## src/rtl/cjb_param_hw_stack_v_if.sv

```systemverilog
// Bundles the stack's command inputs and status outputs between a driver and the stack.
// The master drives push/pop/clr_err/din; the slave (the stack) returns top-of-stack and status.
interface cjb_param_hw_stack_v_if #(
    parameter int WIDTH = 8,
    parameter int DEPTH = 4
);
    localparam int CW = $clog2(DEPTH + 1);

    logic             push;
    logic             pop;
    logic             clr_err;
    logic [WIDTH-1:0] din;
    logic [WIDTH-1:0] dout;
    logic [CW-1:0]    count;
    logic             empty;
    logic             full;
    logic             ovf_err;
    logic             unf_err;

    modport master (
        output push, pop, clr_err, din,
        input  dout, count, empty, full, ovf_err, unf_err
    );

    modport slave (
        input  push, pop, clr_err, din,
        output dout, count, empty, full, ovf_err, unf_err
    );
endinterface

```

## src/rtl/cjb_param_hw_stack_v.sv

```systemverilog
// Parametrised LIFO stack with full/empty/count status and sticky overflow/underflow flags.
// Latency: a push is visible on dout the cycle after its edge; dout is a combinational read.
// Backpressure: none; push on full is dropped (CIRC=0) or evicts the oldest entry (CIRC=1).
module cjb_param_hw_stack_v #(
    parameter int WIDTH = 8,
    parameter int DEPTH = 4,
    parameter bit CIRC  = 1'b0
) (
    input  logic                   clk,
    input  logic                   rst_n,
    cjb_param_hw_stack_v_if.slave  bus
);
    localparam int CW = $clog2(DEPTH + 1);
    localparam int PW = (DEPTH > 1) ? $clog2(DEPTH) : 1;
    localparam int SW = CW + 1;

    logic [WIDTH-1:0] mem [DEPTH];
    logic [PW-1:0]    base;
    logic [CW-1:0]    cnt;
    logic             ovf;
    logic             unf;

    logic [SW-1:0]    wr_sum;
    logic [SW-1:0]    top_sum;
    logic [PW-1:0]    wr_idx;
    logic [PW-1:0]    top_idx;
    logic [PW-1:0]    base_inc;
    logic             is_empty;
    logic             is_full;
    logic             do_push;
    logic             do_repl;
    logic             do_pop;

    // Sum of a pointer and an offset is always below 2*DEPTH, so one conditional subtract wraps it.
    function automatic logic [PW-1:0] wrap(input logic [SW-1:0] v);
        if (v >= SW'(DEPTH))
            return PW'(v - SW'(DEPTH));
        return PW'(v);
    endfunction

    always_comb begin
        is_empty = (cnt == '0);
        is_full  = (cnt == CW'(DEPTH));
        wr_sum   = SW'(base) + SW'(cnt);
        top_sum  = wr_sum - SW'(1);
        wr_idx   = wrap(wr_sum);
        top_idx  = wrap(top_sum);
        base_inc = (base == PW'(DEPTH - 1)) ? '0 : base + 1'b1;
        // Push+pop on an empty stack degenerates to a plain push.
        do_push  = bus.push && (!bus.pop || is_empty);
        do_repl  = bus.push && bus.pop && !is_empty;
        do_pop   = bus.pop && !bus.push;
    end

    always_ff @(posedge clk or negedge rst_n) begin
        if (!rst_n) begin
            for (int i = 0; i < DEPTH; i++)
                mem[i] <= '0;
            base <= '0;
            cnt  <= '0;
            ovf  <= 1'b0;
            unf  <= 1'b0;
        end else begin
            // Clear first so that an error raised on the same edge takes precedence.
            if (bus.clr_err) begin
                ovf <= 1'b0;
                unf <= 1'b0;
            end
            if (do_push) begin
                if (!is_full) begin
                    mem[wr_idx] <= bus.din;
                    cnt         <= cnt + 1'b1;
                end else begin
                    ovf <= 1'b1;
                    if (CIRC) begin
                        // Overwrite the oldest slot and advance the base; it becomes the new top.
                        mem[base] <= bus.din;
                        base      <= base_inc;
                    end
                end
            end else if (do_repl) begin
                mem[top_idx] <= bus.din;
            end else if (do_pop) begin
                if (is_empty)
                    unf <= 1'b1;
                else
                    cnt <= cnt - 1'b1;
            end
        end
    end

    assign bus.dout    = is_empty ? '0 : mem[top_idx];
    assign bus.count   = cnt;
    assign bus.empty   = is_empty;
    assign bus.full    = is_full;
    assign bus.ovf_err = ovf;
    assign bus.unf_err = unf;
endmodule

```

## src/flat_wrapper.sv

```systemverilog
// flat-port wrapper written by rule: the top's interface ports become plain ports
module cjb_param_hw_stack_v_flat 
#(
    parameter int WIDTH = 8,
    parameter int DEPTH = 4,
    parameter bit CIRC  = 1'b0
)
  (clk, rst_n, bus_push, bus_pop, bus_clr_err, bus_din, bus_dout, bus_count, bus_empty, bus_full, bus_ovf_err, bus_unf_err);
  cjb_param_hw_stack_v_if #(.WIDTH(WIDTH), .DEPTH(DEPTH)) bus_i ();
  input  logic clk;
  input  logic rst_n;
  input wire logic [$bits(bus_i.push)-1:0] bus_push;
  input wire logic [$bits(bus_i.pop)-1:0] bus_pop;
  input wire logic [$bits(bus_i.clr_err)-1:0] bus_clr_err;
  input wire logic [$bits(bus_i.din)-1:0] bus_din;
  output wire logic [$bits(bus_i.dout)-1:0] bus_dout;
  output wire logic [$bits(bus_i.count)-1:0] bus_count;
  output wire logic [$bits(bus_i.empty)-1:0] bus_empty;
  output wire logic [$bits(bus_i.full)-1:0] bus_full;
  output wire logic [$bits(bus_i.ovf_err)-1:0] bus_ovf_err;
  output wire logic [$bits(bus_i.unf_err)-1:0] bus_unf_err;
  assign bus_i.push = bus_push;
  assign bus_i.pop = bus_pop;
  assign bus_i.clr_err = bus_clr_err;
  assign bus_i.din = bus_din;
  assign bus_dout = bus_i.dout;
  assign bus_count = bus_i.count;
  assign bus_empty = bus_i.empty;
  assign bus_full = bus_i.full;
  assign bus_ovf_err = bus_i.ovf_err;
  assign bus_unf_err = bus_i.unf_err;
  cjb_param_hw_stack_v #(.WIDTH(WIDTH), .DEPTH(DEPTH), .CIRC(CIRC)) u_core (.clk(clk), .rst_n(rst_n), .bus(bus_i));
endmodule
```

## config.mk

```make
export PLATFORM = asap7
export DESIGN_NAME = cjb_param_hw_stack_v_flat
export DESIGN_NICKNAME = d
export VERILOG_FILES = /design/src/rtl/cjb_param_hw_stack_v_if.sv /design/src/rtl/cjb_param_hw_stack_v.sv /design/src/flat_wrapper.sv
export SDC_FILE = /design/constraint.sdc
export NUM_CORES = 1
export LEC_CHECK = 0
export BUFFER_PORTS_ARGS = -buffer_cell BUFx3_ASAP7_75t_R
export CORE_ASPECT_RATIO = 0.8
export CORE_MARGIN = 0.5
export CORE_UTILIZATION = 23
export CORNER = WC
export CTS_CLUSTER_SIZE = 16
export DETAILED_ROUTE_END_ITERATION = 8
export GPL_TIMING_DRIVEN = 0
export HOLD_SLACK_MARGIN = 3.0
export PLACE_DENSITY = 0.36
export SETUP_SLACK_MARGIN = 15.0
export SLEW_MARGIN = 20
export SYNTH_ARGS = -nofsm -noshare
export SYNTH_HDL_FRONTEND = slang
export SYNTH_SLANG_ARGS = --single-unit
```

## constraint.sdc

```tcl
# times in ps, capacitances in fF
create_clock -name clk -period 842 [get_ports clk]
set_clock_uncertainty 10 [all_clocks]
set_input_delay 84.2 -clock clk [delete_from_list [all_inputs] [get_ports clk]]
set_output_delay 84.2 -clock clk [all_outputs]
set_load 2 [all_outputs]
```

## asap7_excerpts/config.mk

```make
# Excerpt of asap7/config.mk
# A value set with ?= is a default, which the design's own settings replace.
export DONT_USE_CELLS          = *x1p*_ASAP7* *xp*_ASAP7*
export DONT_USE_CELLS          += SDF* ICG*
export PLACE_DENSITY ?= 0.60
export MIN_ROUTING_LAYER       ?= M2
export MIN_CLK_ROUTING_LAYER   ?= M4
export MAX_ROUTING_LAYER       ?= M7
```

## asap7_excerpts/tech.lef

```lef
# Excerpt of asap7/lef/asap7_tech_1x_201209.lef
LAYER M2
  TYPE ROUTING ;
  DIRECTION HORIZONTAL ;
  WIDTH 0.018 ;
  PITCH 0.045 0.036 ;
END M2
LAYER M3
  TYPE ROUTING ;
  DIRECTION VERTICAL ;
  PITCH 0.036 ;
  WIDTH 0.018 ;
END M3
LAYER M4
  TYPE ROUTING ;
  DIRECTION HORIZONTAL ;
  PITCH 0.048 ;
  WIDTH 0.024 ;
END M4
LAYER M5
  TYPE ROUTING ;
  DIRECTION VERTICAL ;
  PITCH 0.048 ;
  WIDTH 0.024 ;
END M5
LAYER M6
  TYPE ROUTING ;
  DIRECTION HORIZONTAL ;
  PITCH 0.064 ;
  WIDTH 0.032 ;
END M6
LAYER M7
  TYPE ROUTING ;
  DIRECTION VERTICAL ;
  PITCH 0.064 ;
  WIDTH 0.032 ;
  TYPE ROUTING ;
  DIRECTION VERTICAL ;
END M7
# Excerpt of asap7/lef/asap7sc7p5t_28_R_1x_220121a.lef
SITE asap7sc7p5t
  CLASS CORE ;
  SIZE 0.054 BY 0.270 ;
END asap7sc7p5t
```

## asap7_excerpts/setRC.tcl

```tcl
# Excerpt of asap7/setRC.tcl
# Resistance in kohm and capacitance in fF, per um of wire. Final timing uses extracted values instead.
set_layer_rc -layer M2 -resistance 4.62311E-02 -capacitance 1.84542E-01
set_layer_rc -layer M3 -resistance 3.63251E-02 -capacitance 1.53955E-01
set_layer_rc -layer M4 -resistance 2.03083E-02 -capacitance 1.89434E-01
set_layer_rc -layer M5 -resistance 1.93005E-02 -capacitance 1.71593E-01
set_layer_rc -layer M6 -resistance 1.18619E-02 -capacitance 1.76146E-01
set_layer_rc -layer M7 -resistance 1.25311E-02 -capacitance 1.47030E-01
set_wire_rc -signal -resistance 3.23151E-02 -capacitance 1.73323E-01
set_wire_rc -clock -resistance 5.13971E-02 -capacitance 1.44549E-01
```

## asap7_excerpts/cells.lib

```liberty
/* Excerpt of the cell library that the flow read, with its values unchanged. Cells: for some kinds
   of gate, the type with the most instances after synthesis (run 1). Some cells of the worst setup
   path after synthesis (run 1) are included. Some of that path's arcs have their delay table, in
   full. Of an arc's conditions, only those that set its delay on the path are kept. The other
   tables are samples, cut to their first index points. Units and nominal conditions, the same in
   each file, are given once. Other cells, attributes and tables are omitted. */
/* asap7/lib/NLDM/asap7sc7p5t_AO_RVT_SS_nldm_211120.lib.gz */
library (asap7sc7p5t_AO_RVT_SS_nldm_211120) {
  delay_model : table_lookup;
  capacitive_load_unit (1,ff);
  leakage_power_unit : "1pW";
  time_unit : "1ps";
  voltage_unit : "1V";
  nom_temperature : 100;
  nom_voltage : 0.63;
  operating_conditions (PVT_0P63V_100C) {
    process : 1;
    temperature : 100;
    voltage : 0.63;
  }
  lu_table_template (delay_template_7x7_x1) {
    variable_1 : input_net_transition;
    variable_2 : total_output_net_capacitance;
  }
  cell (AO21x1_ASAP7_75t_R) {
    area : 0.08748;
    leakage_power () {
      value : 1595.57;
    }
    pin (Y) {
      direction : output;
      function : "(A1 * A2) + (B)";
      timing () {
        related_pin : "B";
        timing_sense : positive_unate;
        timing_type : combinational;
        when : "(!A1 * A2)";
        cell_fall (delay_template_7x7_x1) {
          index_1 ("5, 10, 20, 40, 80, 160, 320");
          index_2 ("0.72, 1.44, 2.88, 5.76, 11.52, 23.04, 46.08");
          values ( \
            "31.2939, 35.9284, 43.8623, 58.3496, 86.4216, 142.189, 253.517", \
            "32.5565, 37.1781, 45.1118, 59.6041, 87.6796, 143.442, 254.774", \
            "34.9007, 39.5338, 47.4676, 61.9615, 90.0488, 145.816, 257.153", \
            "39.6074, 44.2429, 52.202, 66.7101, 94.7986, 150.574, 261.908", \
            "46.4002, 51.3717, 59.6695, 74.382, 102.516, 158.295, 269.628", \
            "56.1711, 61.4026, 69.9784, 84.9869, 113.421, 169.265, 280.581", \
            "69.7435, 75.4813, 84.6152, 100.108, 128.731, 184.926, 296.471" \
          );
        }
      }
    }
    pin (A1) {
      direction : input;
      capacitance : 0.514506;
    }
    pin (A2) {
      direction : input;
      capacitance : 0.528252;
    }
    pin (B) {
      direction : input;
      capacitance : 0.529141;
    }
  }
}
/* asap7/lib/NLDM/asap7sc7p5t_INVBUF_RVT_SS_nldm_220122.lib.gz */
library (asap7sc7p5t_INVBUF_RVT_SS_nldm_211120) {
  lu_table_template (delay_template_7x7_x1) {
    variable_1 : input_net_transition;
    variable_2 : total_output_net_capacitance;
  }
  cell (BUFx2_ASAP7_75t_R) {
    area : 0.0729;
    pin (Y) {
      direction : output;
      function : "A";
      timing () {
        related_pin : "A";
        timing_sense : positive_unate;
        timing_type : combinational;
        cell_fall (delay_template_7x7_x1) {
          index_1 ("5, 10, 20, 40, 80, 160, 320");
          index_2 ("1.44, 2.88, 5.76, 11.52, 23.04, 46.08, 92.16");
          values ( \
            "27.6902, 32.3373, 40.2369, 54.6986, 82.7959, 138.678, 250.223", \
            "29.3422, 33.9744, 41.8852, 56.3616, 84.4575, 140.361, 251.908", \
            "32.9584, 37.607, 45.5072, 60.0092, 88.1342, 144.035, 255.588", \
            "39.9892, 44.6455, 52.5143, 66.8659, 94.9252, 150.788, 262.339", \
            "51.0861, 56.051, 64.2226, 78.8034, 106.827, 162.144, 273.686", \
            "65.5947, 71.0918, 79.6918, 94.6481, 122.853, 178.479, 288.892", \
            "84.2326, 90.3932, 99.7744, 115.247, 143.56, 199.475, 310.949" \
          );
        }
      }
    }
    pin (A) {
      direction : input;
      capacitance : 0.5065;
    }
  }
  cell (INVx1_ASAP7_75t_R) {
    area : 0.04374;
    leakage_power () {
      value : 707.158;
    }
    pin (Y) {
      direction : output;
      function : "!A";
    }
    pin (A) {
      direction : input;
      capacitance : 0.578766;
    }
  }
}
/* asap7/lib/NLDM/asap7sc7p5t_SEQ_RVT_SS_nldm_220123.lib */
library (asap7sc7p5t_SEQ_RVT_SS_nldm_220123) {
  lu_table_template (delay_template_7x7) {
    variable_1 : input_net_transition;
    variable_2 : total_output_net_capacitance;
  }
  power_lut_template (passive_power_template_7x1) {
    variable_1 : input_transition_time;
  }
  cell (DFFASRHQNx1_ASAP7_75t_R) {
    area : 0.37908;
    leakage_power () {
      value : 4004.39;
    }
    pin (QN) {
      direction : output;
      function : "IQN";
      timing () {
        related_pin : "CLK";
        timing_sense : non_unate;
        timing_type : rising_edge;
        cell_fall (delay_template_7x7) {
          index_1 ("5, 10, 20, 40, 80, 160, 320");
          index_2 ("0.72, 1.44, 2.88, 5.76, 11.52, 23.04, 46.08");
          values ( \
            "80.3453, 89.6984, 103.894, 124.444, 157.11, 215.258, 327.35", \
            "82.1774, 91.5516, 105.75, 126.286, 158.988, 217.08, 329.112", \
            "85.879, 95.2297, 109.433, 129.978, 162.66, 220.817, 332.963", \
            "92.7843, 102.134, 116.347, 136.878, 169.595, 227.733, 339.94", \
            "103.8, 113.186, 127.4, 147.952, 180.674, 238.76, 350.848", \
            "119.48, 128.851, 143.06, 163.615, 196.357, 254.443, 366.515", \
            "141.763, 151.05, 165.217, 185.76, 218.484, 276.574, 388.898" \
          );
        }
      }
    }
    pin (CLK) {
      direction : input;
      capacitance : 0.433982;
      internal_power () {
        when : "(!D * !RESETN * !SETN * !QN)";
        rise_power (passive_power_template_7x1) {
          index_1 ("5, 10, 20");
          values ( \
            "0.212268, 0.210696, 0.208206" \
          );
        }
      }
    }
    pin (D) {
      direction : input;
      capacitance : 0.527811;
    }
    pin (RESETN) {
      direction : input;
      capacitance : 0.704025;
    }
    pin (SETN) {
      direction : input;
      capacitance : 1.02641;
    }
    ff (IQN,IQNN) {
      clear : "!SETN";
      clocked_on : "CLK";
      next_state : "!D";
      preset : "!RESETN";
    }
  }
}
/* asap7/lib/NLDM/asap7sc7p5t_SIMPLE_RVT_SS_nldm_211120.lib.gz */
library (asap7sc7p5t_SIMPLE_RVT_SS_nldm_211120) {
  cell (AND3x1_ASAP7_75t_R) {
    area : 0.08748;
    leakage_power () {
      value : 1507.8;
    }
    pin (Y) {
      direction : output;
      function : "(A * B * C)";
    }
    pin (A) {
      direction : input;
      capacitance : 0.548668;
    }
    pin (B) {
      direction : input;
      capacitance : 0.511133;
    }
    pin (C) {
      direction : input;
      capacitance : 0.510343;
    }
  }
  cell (NAND2x1_ASAP7_75t_R) {
    area : 0.08748;
    leakage_power () {
      value : 1019.9;
    }
    pin (Y) {
      direction : output;
      function : "(!A) + (!B)";
    }
    pin (A) {
      direction : input;
      capacitance : 0.924899;
    }
    pin (B) {
      direction : input;
      capacitance : 0.924444;
    }
  }
}
```

# After elaboration in Yosys (flattened, before gate mapping)
# Index checks and enable logic that the tools add are counted.
# W data, S select, Z words.
dict set report op_classes {
  order_cmp 6
  n_mux 32
  n_addsub 5
  n_reduce_logical 15
  bitwise_logic 2
  eq_ne 4
}
# cell count
set ops {}
lappend ops {{$mux W32} 3}
lappend ops {{$bwmux W32} 2}
lappend ops {{$mux W8} 5}
lappend ops {{$demux W8 S2} 2}
lappend ops {{$bmux W8 S2} 1}
lappend ops {{$mux W3} 5}
lappend ops {{$mux W1} 10}
lappend ops {{$ge A3 B3 Y1 const B} 3}
lappend ops {{$mux W2} 4}
lappend ops {{$logic_and A1 B1 Y1} 6}
lappend ops {{$lt A3 B1 Y1 const B} 2}
lappend ops {{$not A2 Y3} 2}
lappend ops {{$ge A4 B3 Y1 const B} 1}
lappend ops {{$ne A2 B2 Y1 const B} 2}
lappend ops {{$reduce_and A4 Y1} 1}
lappend ops {{$reduce_bool A2 Y1} 2}
lappend ops {{$sub A2 B1 Y2 const B} 2}
lappend ops {{$sub A3 B1 Y4 const B} 1}
lappend ops {{$add A3 B1 Y3 const B} 1}
lappend ops {{$eq A3 B3 Y1 const B} 1}
lappend ops {{$logic_not A1 Y1} 3}
lappend ops {{$logic_not A3 Y1} 1}
lappend ops {{$sub A3 B1 Y3 const B} 1}
lappend ops {{$ne A2 B1 Y1 const B} 1}
lappend ops {{other kinds (2)} 2}
dict set report totals {
  output_inout_bits 15
  input_bits 13
  register_bits 37
}

# Longest topological paths before layout
# Gate-level depths: netlist (run 1).
dict set report logic_depth {
  ltp_word 12
  mapped_depth 7
  mapped_depth_nobuf 4
}

# Least setup slack after synthesis (run 1)
# Ideal clock, no wire load.
dict set report synth_timing {
  path_kind {reg2out}
  from {register u_core.cnt[1] (netlist: u_core.bus.count[1])}
  to {output bus_dout[4]}
  t_required_ps 747.8
  path_buffers 2
  arrival_ps 318.7
  path_slack_ps 429.1
  stages_incl_launch_ff 5
  path_cell_list {DFFASRHQNx1 BUFx3 BUFx2 OA211x2 AO21x1}
}
dict set report synth_between {
  elab_chain_len 9
}
# item line_no
set synth_lines {}
lappend synth_lines {{start, declared} cjb_param_hw_stack_v.sv:19} ;# logic [CW-1:0] cnt;
lappend synth_lines {{start signal, assigned} cjb_param_hw_stack_v.sv:72} ;# cnt <= cnt + 1'b1;
lappend synth_lines {{start signal, assigned} cjb_param_hw_stack_v.sv:87} ;# cnt <= cnt - 1'b1;
lappend synth_lines {{$sub A3 B1 Y4} cjb_param_hw_stack_v.sv:45} ;# top_sum = wr_sum - SW'(1);
lappend synth_lines {{$ge A4 B3 Y1 or $sub A2 B1 Y2 (tied branches)} {cjb_param_hw_stack_v.sv:36, cjb_param_hw_stack_v.sv:37}}
lappend synth_lines {{$mux W1 or $mux W2 (tied branches)} cjb_param_hw_stack_v.sv:36} ;# if (v >= SW'(DEPTH))
lappend synth_lines {{$mux W2} cjb_param_hw_stack_v.sv:38} ;# return PW'(v);
lappend synth_lines {{$not A2 Y3 (implied by the code)} cjb_param_hw_stack_v.sv:92} ;# assign bus.dout = is_empty ? '0 : mem[top_idx];
lappend synth_lines {{$bmux W8 S2} cjb_param_hw_stack_v.sv:92}
lappend synth_lines {{$mux W8 (implied by the code) (2 in a row)} cjb_param_hw_stack_v.sv:92}
lappend synth_lines {{$mux W8 *} cjb_param_hw_stack_v.sv:92}
lappend synth_lines {{end, declared} flat_wrapper.sv:16} ;# output wire logic [$bits(bus_i.dout)-1:0] bus_dout;
# Every way passes the cells marked *; elsewhere a longest branch is shown, timed or not. The select of a mux whose other input is x is not followed.

# Worst setup path after layout (run 1)
# Ends and elaborated chain as after synthesis.

# Cells and area after synthesis (run 1), for the excerpt's cell types
# cell count total_area_um2
set synth_cell_usage {}
lappend synth_cell_usage {DFFASRHQNx1 37 14.026}
lappend synth_cell_usage {AO21x1 33 2.887}
lappend synth_cell_usage {INVx1 22 0.962}
lappend synth_cell_usage {AND3x1 13 1.137}
lappend synth_cell_usage {NAND2x1 12 1.050}
lappend synth_cell_usage {BUFx2 10 0.729}
lappend synth_cell_usage {{types not in the excerpt (23)} 96 10.323}
lappend synth_cell_usage {{all cells} 223 31.114}

# Slew, load and delay along the worst setup path after synthesis (run 1)
# Ideal clock, no wire load.
dict set report synth_launch {
  path_kind {reg2out}
  launch_clock_arrival_ps 0.0
}
# cell pins edges in_slew_ps output_load_fF cell_delay_ps
set synth_path_arcs {}
lappend synth_path_arcs {DFFASRHQNx1 CLK->QN rise->fall 0.0 3.64 107.4}
lappend synth_path_arcs {BUFx3 A->Y fall->fall 67.2 7.39 56.5}
lappend synth_path_arcs {BUFx2 A->Y fall->fall 33.1 8.54 57.1}
lappend synth_path_arcs {OA211x2 A1->Y fall->fall 49.0 0.53 55.1}
lappend synth_path_arcs {AO21x1 B->Y fall->fall 19.8 2.00 42.6}
dict set report synth_path_end {
  arrival_ps 318.7
  t_required_ps 747.8
  path_slack_ps 429.1
}

==> results of run 1 <==
path summary, 6_finish.rpt:
check / from / end / slack [ps] / depth (start not counted)
worst min-delay path: rst_n / u_core.bus.unf_err / 17 / 1
max in group asynchronous: rst_n / u_core.mem[27] / 758 / 1
worst max register to register: u_core.bus.count[0] / u_core.mem[19] / 415 / 5
min in group clk: bus_din[5] / u_core.mem[29] / 24 / 2
worst min register to register: u_core.mem[0] / u_core.mem[0] / 95 / 2
worst max-delay path: u_core.bus.count[1] / bus_dout[4] / 281 / 5
metrics by stage:
stage	instance area (um2)	cells	utilization [%]	worst slack, ps	hold slack [ps]
3_3_place_gp	37.2	361	28.0	371	95.3
4_1_cts	37.9	367	28.5	278	20.0
2_1_floorplan	32.7	259	-	429	46.0
3_5_place_dp	37.2	361	28.0	372	96.0
6_report	37.9	367	28.5	281	16.7
5_1_grt	37.9	367	28.5	265	19.2
cell usage after synthesis:
| cell type | instances |
|---|---|
| DFFASRHQNx1 | 37 |
| AO21x1 | 33 |
| INVx1 | 22 |
| AOI21x1 | 14 |
| AND3x1 | 13 |
| NAND2x1 | 12 |
| OR3x1 | 11 |
| AO21x2 | 10 |
| BUFx2 | 10 |
| NOR2x1 | 9 |
| OA211x2 | 8 |
| OAI21x1 | 7 |
| BUFx3 | 6 |
| AND2x2 | 5 |
| AO32x1 | 4 |
| BUFx6f | 3 |
| OA21x2 | 3 |
| OR4x1 | 3 |
| AND2x4 | 2 |
| INVx2 | 2 |
| BUFx12f | 1 |
| INVx3 | 1 |
| NAND2x2 | 1 |
| OA222x2 | 1 |
| OR2x2 | 1 |
| TIEHIx1 | 1 |
| XNOR2x2 | 1 |
| XOR2x1 | 1 |
| XOR2x2 | 1 |
cell type report:
cell class              instances  area [um2]
fillers                       654        95.1
plain buffers                  20        1.95
clock buffers                   6       0.714
repair buffers                 26        2.27
well taps                      76        2.22
multi-input cells             140        13.9
tie cells                      37        1.62
inverters                      25        1.15
flip-flops and latches         37        14.0
power by group through the flow:
stage	logic [mW]	clock network (mW)	registers, mW
global route	0.137	0.0277	0.0841
floorplan	0.0994	0	0.0823
global placement	0.130	0	0.0839
finish	0.129	0.0255	0.0828
detailed placement	0.130	0	0.0840
CTS	0.131	0.0265	0.0829
worst register-to-register path, stage delays in order (launching register included):
cell         delay (ps)
DFFASRHQNx1         128
INVx1                61
OR4x1                66
BUFx3                45
NAND2x2              45
AO21x2               45
cell families (layout without fill, tap and decap cells):
| group | after synthesis | in the layout | share of synthesized area, % |
|---|---|---|---|
| flip-flops | 37 | 37 | 45.1 |
| buffers and inverters | 45 | 77 | 9.98 |
| AND/OR/NAND/NOR | 57 | 57 | 16.7 |
| other | 1 | 37 | 0.141 |
| XOR/XNOR | 3 | 3 | 1.59 |
| AO/OA/AOI/OAI | 80 | 80 | 26.5 |
routing by layer:
layer	up-vias	share of wire (%)	GRT usage, %
M7	-	0	0
M6	0	0	0
M5	0	1.3	1.23
M4	17	6.1	1.92
M3	110	42	11.6
M2	1391	50	18.0
M1	848	-	-
state kept, by name (all words and copies together), names as in the netlist:
| name | cells |
|---|---|
| u_core.bus.count | 3 |
| u_core.bus.ovf_err | 1 |
| u_core.bus.unf_err | 1 |
| u_core.mem | 32 |
cells in the final DEF, fill, tap and decap left out, drive strengths merged:
master | Yosys | final
AND2 | 7 | 7
AND3 | 13 | 13
AO21 | 43 | 43
AO32 | 4 | 4
AOI21 | 14 | 14
BUF | 20 | 52
DFFASRHQN | 37 | 37
INV | 25 | 25
NAND2 | 13 | 13
NOR2 | 9 | 9
OA21 | 3 | 3
OA211 | 8 | 8
OA222 | 1 | 1
OAI21 | 7 | 7
OR2 | 1 | 1
OR3 | 11 | 11
OR4 | 3 | 3
TIEHI | 1 | 37
XNOR2 | 1 | 1
XOR2 | 2 | 2
==> Flow_metrics.wiki, run 1 <==
{| class="wikitable"
! Metric !! Value
|-
| Total Die Area || 160 um2
|-
| Port-buffer cells || 26
|-
| Setup_tns || 0 ps
|-
| Ordered cell list for the critical path || BUFx3, BUFx2, OA211x2, AO21x1, BUFx3
|-
| Post-synthesis cell type with the largest combined area || DFFASRHQNx1
|-
| Worst max-slew margin expressed relative to the limit || 42.9%
|-
| Synthesized flop and latch total || 37
|-
| Via count of the first global-routing pass || 2114
|-
| Result of the run || completed
|-
| Most frequent cell on the critical path || BUFx3
|-
| Top area cells in the synthesized netlist || DFFASRHQNx1 (45%), AO21x1 (9.3%), AOI21x1 (5.2%), AND3x1 (3.7%), NAND2x1 (3.4%)
|-
| DRC violation count after routing || 0
|-
| Worst voltage drop across the vdd grid || 1.05 mV
|-
| Clock tree from TritonCTS || done
|-
| Global-route wire length before repair || 1260 um
|-
| Antenna-violating nets left || 0
|-
| Critical path type || register to output port
|-
| Crit path required time || 748 ps
|-
| CTS Buf Count || 5
|-
| Per-cell routed wire length || 2.28 um
|-
| Wire length the detailed router placed on M2 || 419 um
|-
| Max Fanout on Critical Path || 10
|-
| Net switching fraction of the power || 37.8%
|-
| Standard-cell rows || 38
|-
| Slew at the pin closest to its max-slew limit || 183 ps
|-
| Number of endpoints failing setup at the final stage || 0
|-
| CTS clock-pin slew for the worst setup and hold paths || 33 ps
|-
| Antenna diode count || 0
|-
| Remaining Overflow, GRT || 0
|-
| Quantity of gates resized following cts || 0
|-
| Growth of design area from synthesis to finish || 21.8%
|-
| Wire length after detailed routing || 835 um
|-
| Die outline width || 14.0 um
|-
| Area of the mapped netlist || 31.1 um2
|-
| Clock buffer depth || 2
|-
| Sequential share of power || 34.9%
|-
| Final HPWL from detailed placement || 554 um
|-
| Overall track demand over capacity in global routing || 6.64%
|-
| Leakage power total || 376 nW
|-
| Fin. max-slew vios || 0
|-
| Total iterations of the first detailed-routing run || 3
|-
| NetSw || 0.0897 mW
|-
| Initial Util || 23.4%
|-
| Clock latency at the later pin of the worst-skew pair || 80 ps
|-
| CTS Root Buffer Type || BUFx4
|-
| Period utilisation layout || 66.6%
|-
| Final hold violation count || 0
|-
| Total number of vias || 2366
|-
| Comb power frac || 54.3%
|-
| Fmax achieved || 1780 MHz
|-
| Number of I/O pins || 28
|-
| Unrepaired setup endpoints after global routing || false
|-
| Library cell contributing the largest single delay on the critical path || DFFASRHQNx1
|-
| Family with the most delay on the worst path || buffers and inverters
|-
| Share of total power in the clock network || 10.8%
|-
| CP Buf/Inv Count || 3
|-
| GPL Wtd Cong || 0.522
|-
| Critical path arrival || 466 ps
|-
| Sink Count || 37
|-
| Synth cell types || 29
|-
| Total M3 wirelength after detailed routing || 353 um
|-
| M4 Routed Length || 51 um
|-
| Syn_area_per_cell || 0.140 um2
|-
| Yosys warns || 1
|-
| Power Internal || 0.147 mW
|-
| Type of origin of the critical path || register
|-
| Via density || 6.45
|-
| Total Power Consumption || 0.237 mW
|-
| Maximum number of pins on one net before global-route repair || 38
|-
| Min-Delay Path Class || primary input to async pin
|-
| Fraction of synthesized cell area taken by the top area cell type || 45.1%
|-
| Number of DRC violations after detailed-routing iteration 0 || 25
|-
| CORE AREA || 133 um2
|-
| Die height || 11.4 um
|-
| Final #Nets || 305
|-
| Sequential element share of the synthesized area || 45.1%
|-
| Buffer count from post-CTS setup fixing || 0
|-
| Share of cells above drive strength 1 || 30.2%
|-
| Power Density || 6260 nW/um2
|-
| Max incr delay on CP || 122 ps
|-
| Hold buffer count at cts || 0
|-
| Final critical path time including I/O delays and setup || 561 ps
|-
| Number of H-tree branching levels || 2
|-
| Capturing element type of the critical path || output port
|-
| Gate count of the mapped netlist || 223
|-
| Number of maximum-capacitance violations || 0
|}
Power figures use the tool's default switching activity.
==> run 2: changes to the inputs <==
--- a/config.mk
+++ b/config.mk
@@ -14,7 +14,7 @@
 export DETAILED_ROUTE_END_ITERATION = 8
 export GPL_TIMING_DRIVEN = 0
 export HOLD_SLACK_MARGIN = 3.0
-export PLACE_DENSITY = 0.36
+export PLACE_DENSITY = 0.38
 export SETUP_SLACK_MARGIN = 15.0
 export SLEW_MARGIN = 20
 export SYNTH_ARGS = -nofsm -noshare
==> constraint.sdc (replaced) <==
# times in ps, capacitances in fF
create_clock -name clk -period 480 [get_ports clk]
set_clock_uncertainty 10 [all_clocks]
set_input_delay 48 -clock clk [delete_from_list [all_inputs] [get_ports clk]]
set_output_delay 48 -clock clk [all_outputs]
set_load 2 [all_outputs]
==> Flow_metrics.wiki, run 2 (same netlist as run 1, synthesis figures left out) <==
{| class="wikitable"
! Metric !! Value
|-
| Number of I/O pins || 28 (unchanged)
|-
| Die outline width || 14.0 um (unchanged)
|-
| GPL Wtd Cong || 0.524 (+0.48%)
|-
| Port-buffer cells || 26 (unchanged)
|-
| Remaining Overflow, GRT || 0 (unchanged)
|-
| Critical path type || register to output port
|-
| Setup_tns || 0 ps (unchanged)
|-
| Initial Util || 23.4% (unchanged)
|-
| CP Buf/Inv Count || 3 (unchanged)
|-
| Number of maximum-capacitance violations || 0 (unchanged)
|-
| Final #Nets || 322 (+5.6%)
|-
| Cells on worst reg2reg path || 6 (+1)
|-
| Antenna diode count || 0 (unchanged)
|-
| Growth of design area from synthesis to finish || 28.4%
|-
| Global-route wire length before repair || 1260 um (about the same)
|-
| Sink Count || 37 (unchanged)
|-
| Total number of vias || 2384 (+0.76%)
|-
| Number of DRC violations after detailed-routing iteration 0 || 38 (+52%)
|-
| Worst voltage drop across the vdd grid || 2.31 mV (+120%)
|-
| Clock tree from TritonCTS || done
|-
| CORE AREA || 133 um2 (unchanged)
|-
| Fin. max-slew vios || 0 (unchanged)
|-
| Min-Delay Path Class || primary input to async pin
|-
| Antenna-violating nets left || 0 (unchanged)
|-
| Worst flop-to-flop path startpoint || u_core.bus.count[1]
|-
| Worst max-slew margin expressed relative to the limit || 42.9% (about the same)
|-
| CTS clock-pin slew for the worst setup and hold paths || 34 ps (about the same)
|-
| Capturing element type of the critical path || output port
|-
| DRC violation count after routing || 0 (unchanged)
|-
| Type of origin of the critical path || register
|-
| Worst setup slack for register-to-register paths || 44 ps (-371 ps)
|-
| Slew at the pin closest to its max-slew limit || 183 ps (+0.0164 ps)
|-
| Ordered cell list for the critical path || BUFx6f, BUFx12f, NAND2x1, OA211x2, AO21x1, BUFx3
|-
| Total Die Area || 160 um2 (unchanged)
|-
| Result of the run || completed
|-
| Start point of the critical path || u_core.bus.count[1]
|-
| Number of H-tree branching levels || 2 (unchanged)
|-
| Fmax achieved || 2120 MHz
|-
| Critical R2R Capture || u_core.mem[22]
|-
| Unrepaired setup endpoints after global routing || true
|-
| Critical path arrival || 414 ps (-52 ps)
|-
| Max Fanout on Critical Path || 7 (-3)
|-
| Crit path required time || 422 ps (-326 ps)
|-
| Overall track demand over capacity in global routing || 6.60% (-0.041 points)
|-
| CTS Buf Count || 5 (unchanged)
|-
| Max incr delay on CP || 118 ps (-5 ps)
|-
| Library cell contributing the largest single delay on the critical path || DFFASRHQNx1
|-
| Family with the most delay on the worst path || flip-flops
|-
| Commonest cells after routing, fill and taps aside || DFFASRHQNx1 (37), TIEHIx1 (37), AO21x1 (33), BUFx3 (30), BUFx2 (24)
|-
| CTS Root Buffer Type || BUFx4
|-
| Clock buffer depth || 2 (unchanged)
|-
| Final Util || 30.0% (+1.5 points)
|-
| Standard-cell rows || 38 (unchanged)
|-
| Leakage power total || 413 nW (+9.8%)
|-
| Final critical path time including I/O delays and setup || 472 ps
|-
| Final HPWL from detailed placement || 534 um (-3.6%)
|-
| Total iterations of the first detailed-routing run || 2 (-1)
|-
| Per-cell routed wire length || 2.17 um (-4.4%)
|-
| Number of endpoints failing setup at the final stage || 0 (unchanged)
|-
| Die height || 11.4 um (unchanged)
|-
| Wire length after detailed routing || 837 um (+0.24%)
|-
| Via density || 6.19 (-4.0%)
|-
| Flip-flop count of the largest register after layout || 32 (unchanged)
|-
| Via count of the first global-routing pass || 2090 (-1.1%)
|-
| Register containing the most flip-flops in the final layout || u_core.mem
|-
| Power Density || 11100 nW/um2 (+77%)
|-
| Maximum number of pins on one net before global-route repair || 38 (unchanged)
|-
| Share of cells above drive strength 1 || 35.3% (+5.0 points)
|-
| Final hold violation count || 0 (unchanged)
|-
| Period utilisation layout || 98.4%
|-
| Clock latency at the later pin of the worst-skew pair || 81 ps (about the same)
|}
-- run 2: cell types whose count changed in the layout (fill, tap and decap cells not counted) --
| cell | change |
|---|---|
| BUFx2 | +14 |
| BUFx6f | +4 |
| BUFx12f | +2 |
| BUFx3 | -2 |
| NAND2x1 | -2 |
| NAND2x2 | +2 |
| BUFx10 | -1 |
| BUFx8 | +1 |
| INVx1 | -1 |
| INVx2 | +1 |
-- run 2: what timing repair did --
action,in CTS,in global routing
hold buffers,9,0
hold endpoints to repair,69,0
setup endpoints to repair,8,8
setup buffers,6,2
resized for setup,12,7
pin swaps,0,4
cloned,0,0
-- run 2: report_power, final --
part,switching (mW),total (mW),internal [mW]
sequential,0.0251,0.144,0.119
clock,0.0237,0.0455,0.0218
combinational,0.116,0.252,0.136
-- run 2: worst max path at each step --
| stage | end | slack, ps | depth (start not counted) |
|---|---|---|---|
| 2_1_floorplan | bus_dout[4] | 103 | 4 |
| 3_3_place_gp | bus_dout[6] | 43 | 5 |
| 3_5_place_dp | bus_dout[6] | 45 | 5 |
| 4_1_cts | bus_dout[7] | 4 | 6 |
| 5_1_grt | bus_dout[4] | -7 | 6 |
| 6_report | bus_dout[7] | 8 | 6 |
-- run 2: per-stage QoR --
step | setup slack [ps] | hold WS, ps | area [um2] | total power, mW | std cells
6_report | 7.60 | 3.17 | 39.9 | 0.442 | 385
5_1_grt | -7.13 | 6.19 | 39.9 | 0.462 | 385
4_1_cts | 3.51 | 4.52 | 39.5 | 0.439 | 383
3_5_place_dp | 44.8 | 78.6 | 37.2 | 0.375 | 361
3_3_place_gp | 42.6 | 78.4 | 37.2 | 0.375 | 361
2_1_floorplan | 103 | 9.75 | 32.7 | 0.318 | 259
-- run 2: metal layers --
layer | global-route usage (%) | share of wire [%] | wire, um
M7 | 0 | 0 | 0
M6 | 0 | 0 | 0
M5 | 1.21 | 1.4 | 12
M4 | 1.89 | 6.8 | 57
M3 | 10.7 | 42 | 352
M2 | 19.0 | 50 | 415
-- run 2: layout make-up --
type                    count  area, um2
repair buffers             43       3.78
inverters                  25       1.17
multi-input cells         140       14.1
flip-flops and latches     37       14.0
clock buffers               7      0.758
tie cells                  37       1.62
well taps                  76       2.22
fillers                   653       93.0
plain buffers              20       2.33
==> run 3: changes to the inputs <==
--- a/config.mk
+++ b/config.mk
@@ -5,6 +5,7 @@
 export SDC_FILE = /design/constraint.sdc
 export NUM_CORES = 1
 export LEC_CHECK = 0
+export ABC_AREA = 1
 export BUFFER_PORTS_ARGS = -buffer_cell BUFx3_ASAP7_75t_R
 export CORE_ASPECT_RATIO = 0.8
 export CORE_MARGIN = 0.5
==> Flow_metrics.wiki, run 3 <==
{| class="wikitable"
! Metric !! Value
|-
| Min-Delay Path Class || primary input to async pin
|-
| DRC violation count after routing || 0 (unchanged)
|-
| Syn_area_per_cell || 0.141 um2 (+1.1%)
|-
| Overall track demand over capacity in global routing || 6.46% (-0.14 points)
|-
| Result of the run || completed
|-
| Critical path type || register to output port
|-
| Number of H-tree branching levels || 2 (unchanged)
|-
| Total number of vias || 2497 (+4.7%)
|-
| Post-synth top flop || DFFASRHQNx1
|-
| Die height || 11.9 um (+4.1%)
|-
| Max incr delay on CP || 97 ps (-21 ps)
|-
| Synth cell types || 28 (-3.4%)
|-
| Area of the mapped netlist || 34.0 um2 (+9.2%)
|-
| Gate count of the mapped netlist || 241 (+8.1%)
|-
| Antenna-violating nets left || 0 (unchanged)
|-
| Worst voltage drop across the vdd grid || 2.61 mV (+13%)
|-
| Number of DRC violations after detailed-routing iteration 0 || 40 (+5.3%)
|-
| Number of endpoints failing setup at the final stage || 0 (unchanged)
|-
| Sequential element share of the synthesized area || 41.3% (-3.8 points)
|-
| Register containing the most flip-flops in the final layout || u_core.mem
|-
| Wire length after detailed routing || 866 um (+3.5%)
|-
| Family with the most delay on the worst path || buffers and inverters
|-
| Total Power Consumption || 0.491 mW (+11%)
|-
| Fin. max-slew vios || 0 (unchanged)
|-
| GPL Wtd Cong || 0.534 (+1.9%)
|-
| Total iterations of the first detailed-routing run || 3 (+1)
|-
| Final hold violation count || 0 (unchanged)
|-
| Unrepaired setup endpoints after global routing || true
|-
| Per-cell routed wire length || 1.99 um (-8.6%)
|-
| Post-synthesis cell type with the largest combined area || DFFASRHQNx1
|-
| Flip-flop count of the largest register after layout || 32 (unchanged)
|-
| Period utilisation layout || 96.5% (-2.0 points)
|-
| Library cell contributing the largest single delay on the critical path || DFFASRHQNx1
|-
| CTS Buf Count || 5 (unchanged)
|-
| Total Die Area || 173 um2 (+8.5%)
|-
| Standard-cell rows || 40 (+5.3%)
|-
| Sink Count || 37 (unchanged)
|-
| Via density || 5.73 (-7.5%)
|-
| Initial Util || 23.3% (-0.089 points)
|-
| Share of cells above drive strength 1 || 33.7% (-1.6 points)
|-
| Capturing element type of the critical path || output port
|-
| Critical path arrival || 405 ps (-9 ps)
|-
| Final Util || 31.3% (+1.3 points)
|-
| Commonest cells in the synthesized netlist || OAI21x1 (48), NAND2x1 (44), INVx1 (43)
|-
| Share of async-settable or async-resettable flops after synthesis || 100% (unchanged)
|-
| CTS clock-pin slew for the worst setup and hold paths || 36 ps (+2 ps)
|-
| Top area cells in the synthesized netlist || DFFASRHQNx1 (41%), OAI21x1 (16%), NAND2x1 (11%), INVx1 (5.5%), AOI21x1 (3.8%)
|-
| Number of maximum-capacitance violations || 0 (unchanged)
|-
| Commonest cells after routing, fill and taps aside || OAI21x1 (48), NAND2x1 (42), INVx1 (39), DFFASRHQNx1 (37), TIEHIx1 (37)
|-
| Final critical path time including I/O delays and setup || 463 ps (-9.42 ps)
|-
| Dominant cell by count in the synthesized netlist || OAI21x1
|-
| CORE AREA || 146 um2 (+9.6%)
|-
| CP Buf/Inv Count || 4 (+1)
|-
| Via count of the first global-routing pass || 2267 (+8.5%)
|-
| Fmax achieved || 2160 MHz (+2.0%)
|-
| Clock buffer depth || 2 (unchanged)
|-
| Slew at the pin closest to its max-slew limit || 189 ps (+6.16 ps)
|-
| Die outline width || 14.6 um (+4.2%)
|-
| Antenna diode count || 0 (unchanged)
|-
| Fraction of synthesized cell area taken by the top area cell type || 41.3% (-3.8 points)
|-
| Final #Nets || 368 (+14%)
|-
| Remaining Overflow, GRT || 0 (unchanged)
|-
| Maximum number of pins on one net before global-route repair || 38 (unchanged)
|-
| Crit path required time || 422 ps (about the same)
|-
| Port-buffer cells || 27 (+3.8%)
|-
| Type of origin of the critical path || register
|-
| Worst max-slew margin expressed relative to the limit || 41.0% (-1.9 points)
|-
| Most frequent cell on the critical path || BUFx6f
|-
| Number of I/O pins || 28 (unchanged)
|-
| Power Density || 10800 nW/um2 (-2.8%)
|-
| Synthesized flop and latch total || 37 (unchanged)
|-
| Yosys warns || 1 (unchanged)
|-
| Growth of design area from synthesis to finish || 34.4%
|-
| Leading cell type in the layout, fill and taps excluded || OAI21x1
|-
| Global-route wire length before repair || 1290 um (+2.6%)
|-
| Clock tree from TritonCTS || done
|-
| Final HPWL from detailed placement || 547 um (+2.3%)
|-
| Clock latency at the later pin of the worst-skew pair || 83 ps (+2 ps)
|-
| Max Fanout on Critical Path || 7 (unchanged)
|-
| Leakage power total || 454 nW (+10%)
|-
| CTS Root Buffer Type || BUFx4
|-
| Ordered cell list for the critical path || BUFx12, BUFx6f, NOR2x2, BUFx6f, AOI22x1, AOI21x1, BUFx3
|}
-- run 3: power by group --
| part | leakage, nW | internal, mW | switching [mW] |
|---|---|---|---|
| combinational | 358 | 0.139 | 0.169 |
| sequential | 82.6 | 0.118 | 0.0147 |
| clock | 13.6 | 0.0225 | 0.0269 |
| total | 454 | 0.280 | 0.211 |
-- run 3: cell type report --
class | count | area, um2
plain buffers | 10 | 1.34
clock buffers | 7 | 0.758
clock inverters | 1 | 0.0729
fillers | 748 | 100
inverters | 45 | 2.13
multi-input cells | 148 | 17.0
flip-flops and latches | 37 | 14.0
well taps | 80 | 2.33
tie cells | 37 | 1.62
repair buffers | 71 | 6.40
-- run 3: what timing repair did --
| action | in CTS | in global routing |
|---|---|---|
| setup buffers | 17 | 13 |
| hold buffers | 13 | 1 |
| resized for setup | 17 | 9 |
| pin swaps | 5 | 4 |
| endpoints found under the setup margin | 41 | 34 |
| cloned | 0 | 0 |
| endpoints found under the hold margin | 70 | 1 |
-- run 3: final timing paths --
path / endpoint / slack [ps] / cells past startpoint / start
max: bus_dout[0] / 17 / 7 / u_core.bus.count[0]
min: u_core.mem[6] / 0.4 / 2 / rst_n
max reg2reg: u_core.mem[12] / 33 / 9 / u_core.bus.count[0]
min reg2reg: u_core.mem[9] / 70 / 1 / u_core.mem[9]
max in group asynchronous: u_core.mem[29] / 410 / 2 / rst_n
min in group clk: u_core.mem[10] / 4 / 4 / bus_din[2]
-- run 3: logic make-up (layout without fill, tap and decap cells) --
family	Yosys count	after routing	synth area share, %
other cells	1	37	0.129
buf+inv	55	134	9.57
xor+xnor	2	2	0.944
flops	37	37	41.3
compound gates	80	80	29.0
simple gates	66	66	19.1
-- run 3: worst reg2reg max path: stages, from the launching register on --
cell	delay (ps)
DFFASRHQNx1	97
BUFx12	51
NAND2x2	25
OAI21x1	31
BUFx3	45
AND3x1	27
BUFx5	48
INVx2	23
NAND2x2	34
OAI21x1	27
-- run 3: layer usage --
metal | vias to the layer above | wire length, um | track usage (%)
M5 | 0 | 13 | 1.11
M6 | 0 | 0 | 0
M3 | 77 | 388 | 11.8
M1 | 968 | - | -
M7 | - | 0 | 0
M4 | 26 | 35 | 1.71
M2 | 1426 | 428 | 17.1
-- run 3: per-stage QoR --
stage / TNS [ps] / cells / hold slack [ps] / cell area (um2) / worst slack [ps]
global placement: -480 / 384 / 71.0 / 40.3 / -24.8
finish: 0 / 436 / 0.378 / 45.7 / 17.0
floorplan: 0 / 277 / 9.75 / 35.6 / 30.0
detailed placement: -482 / 384 / 71.0 / 40.3 / -26.0
global route: -1.07 / 436 / 4.16 / 45.7 / -1.07
CTS: -4.93 / 422 / 3.30 / 44.2 / -1.81
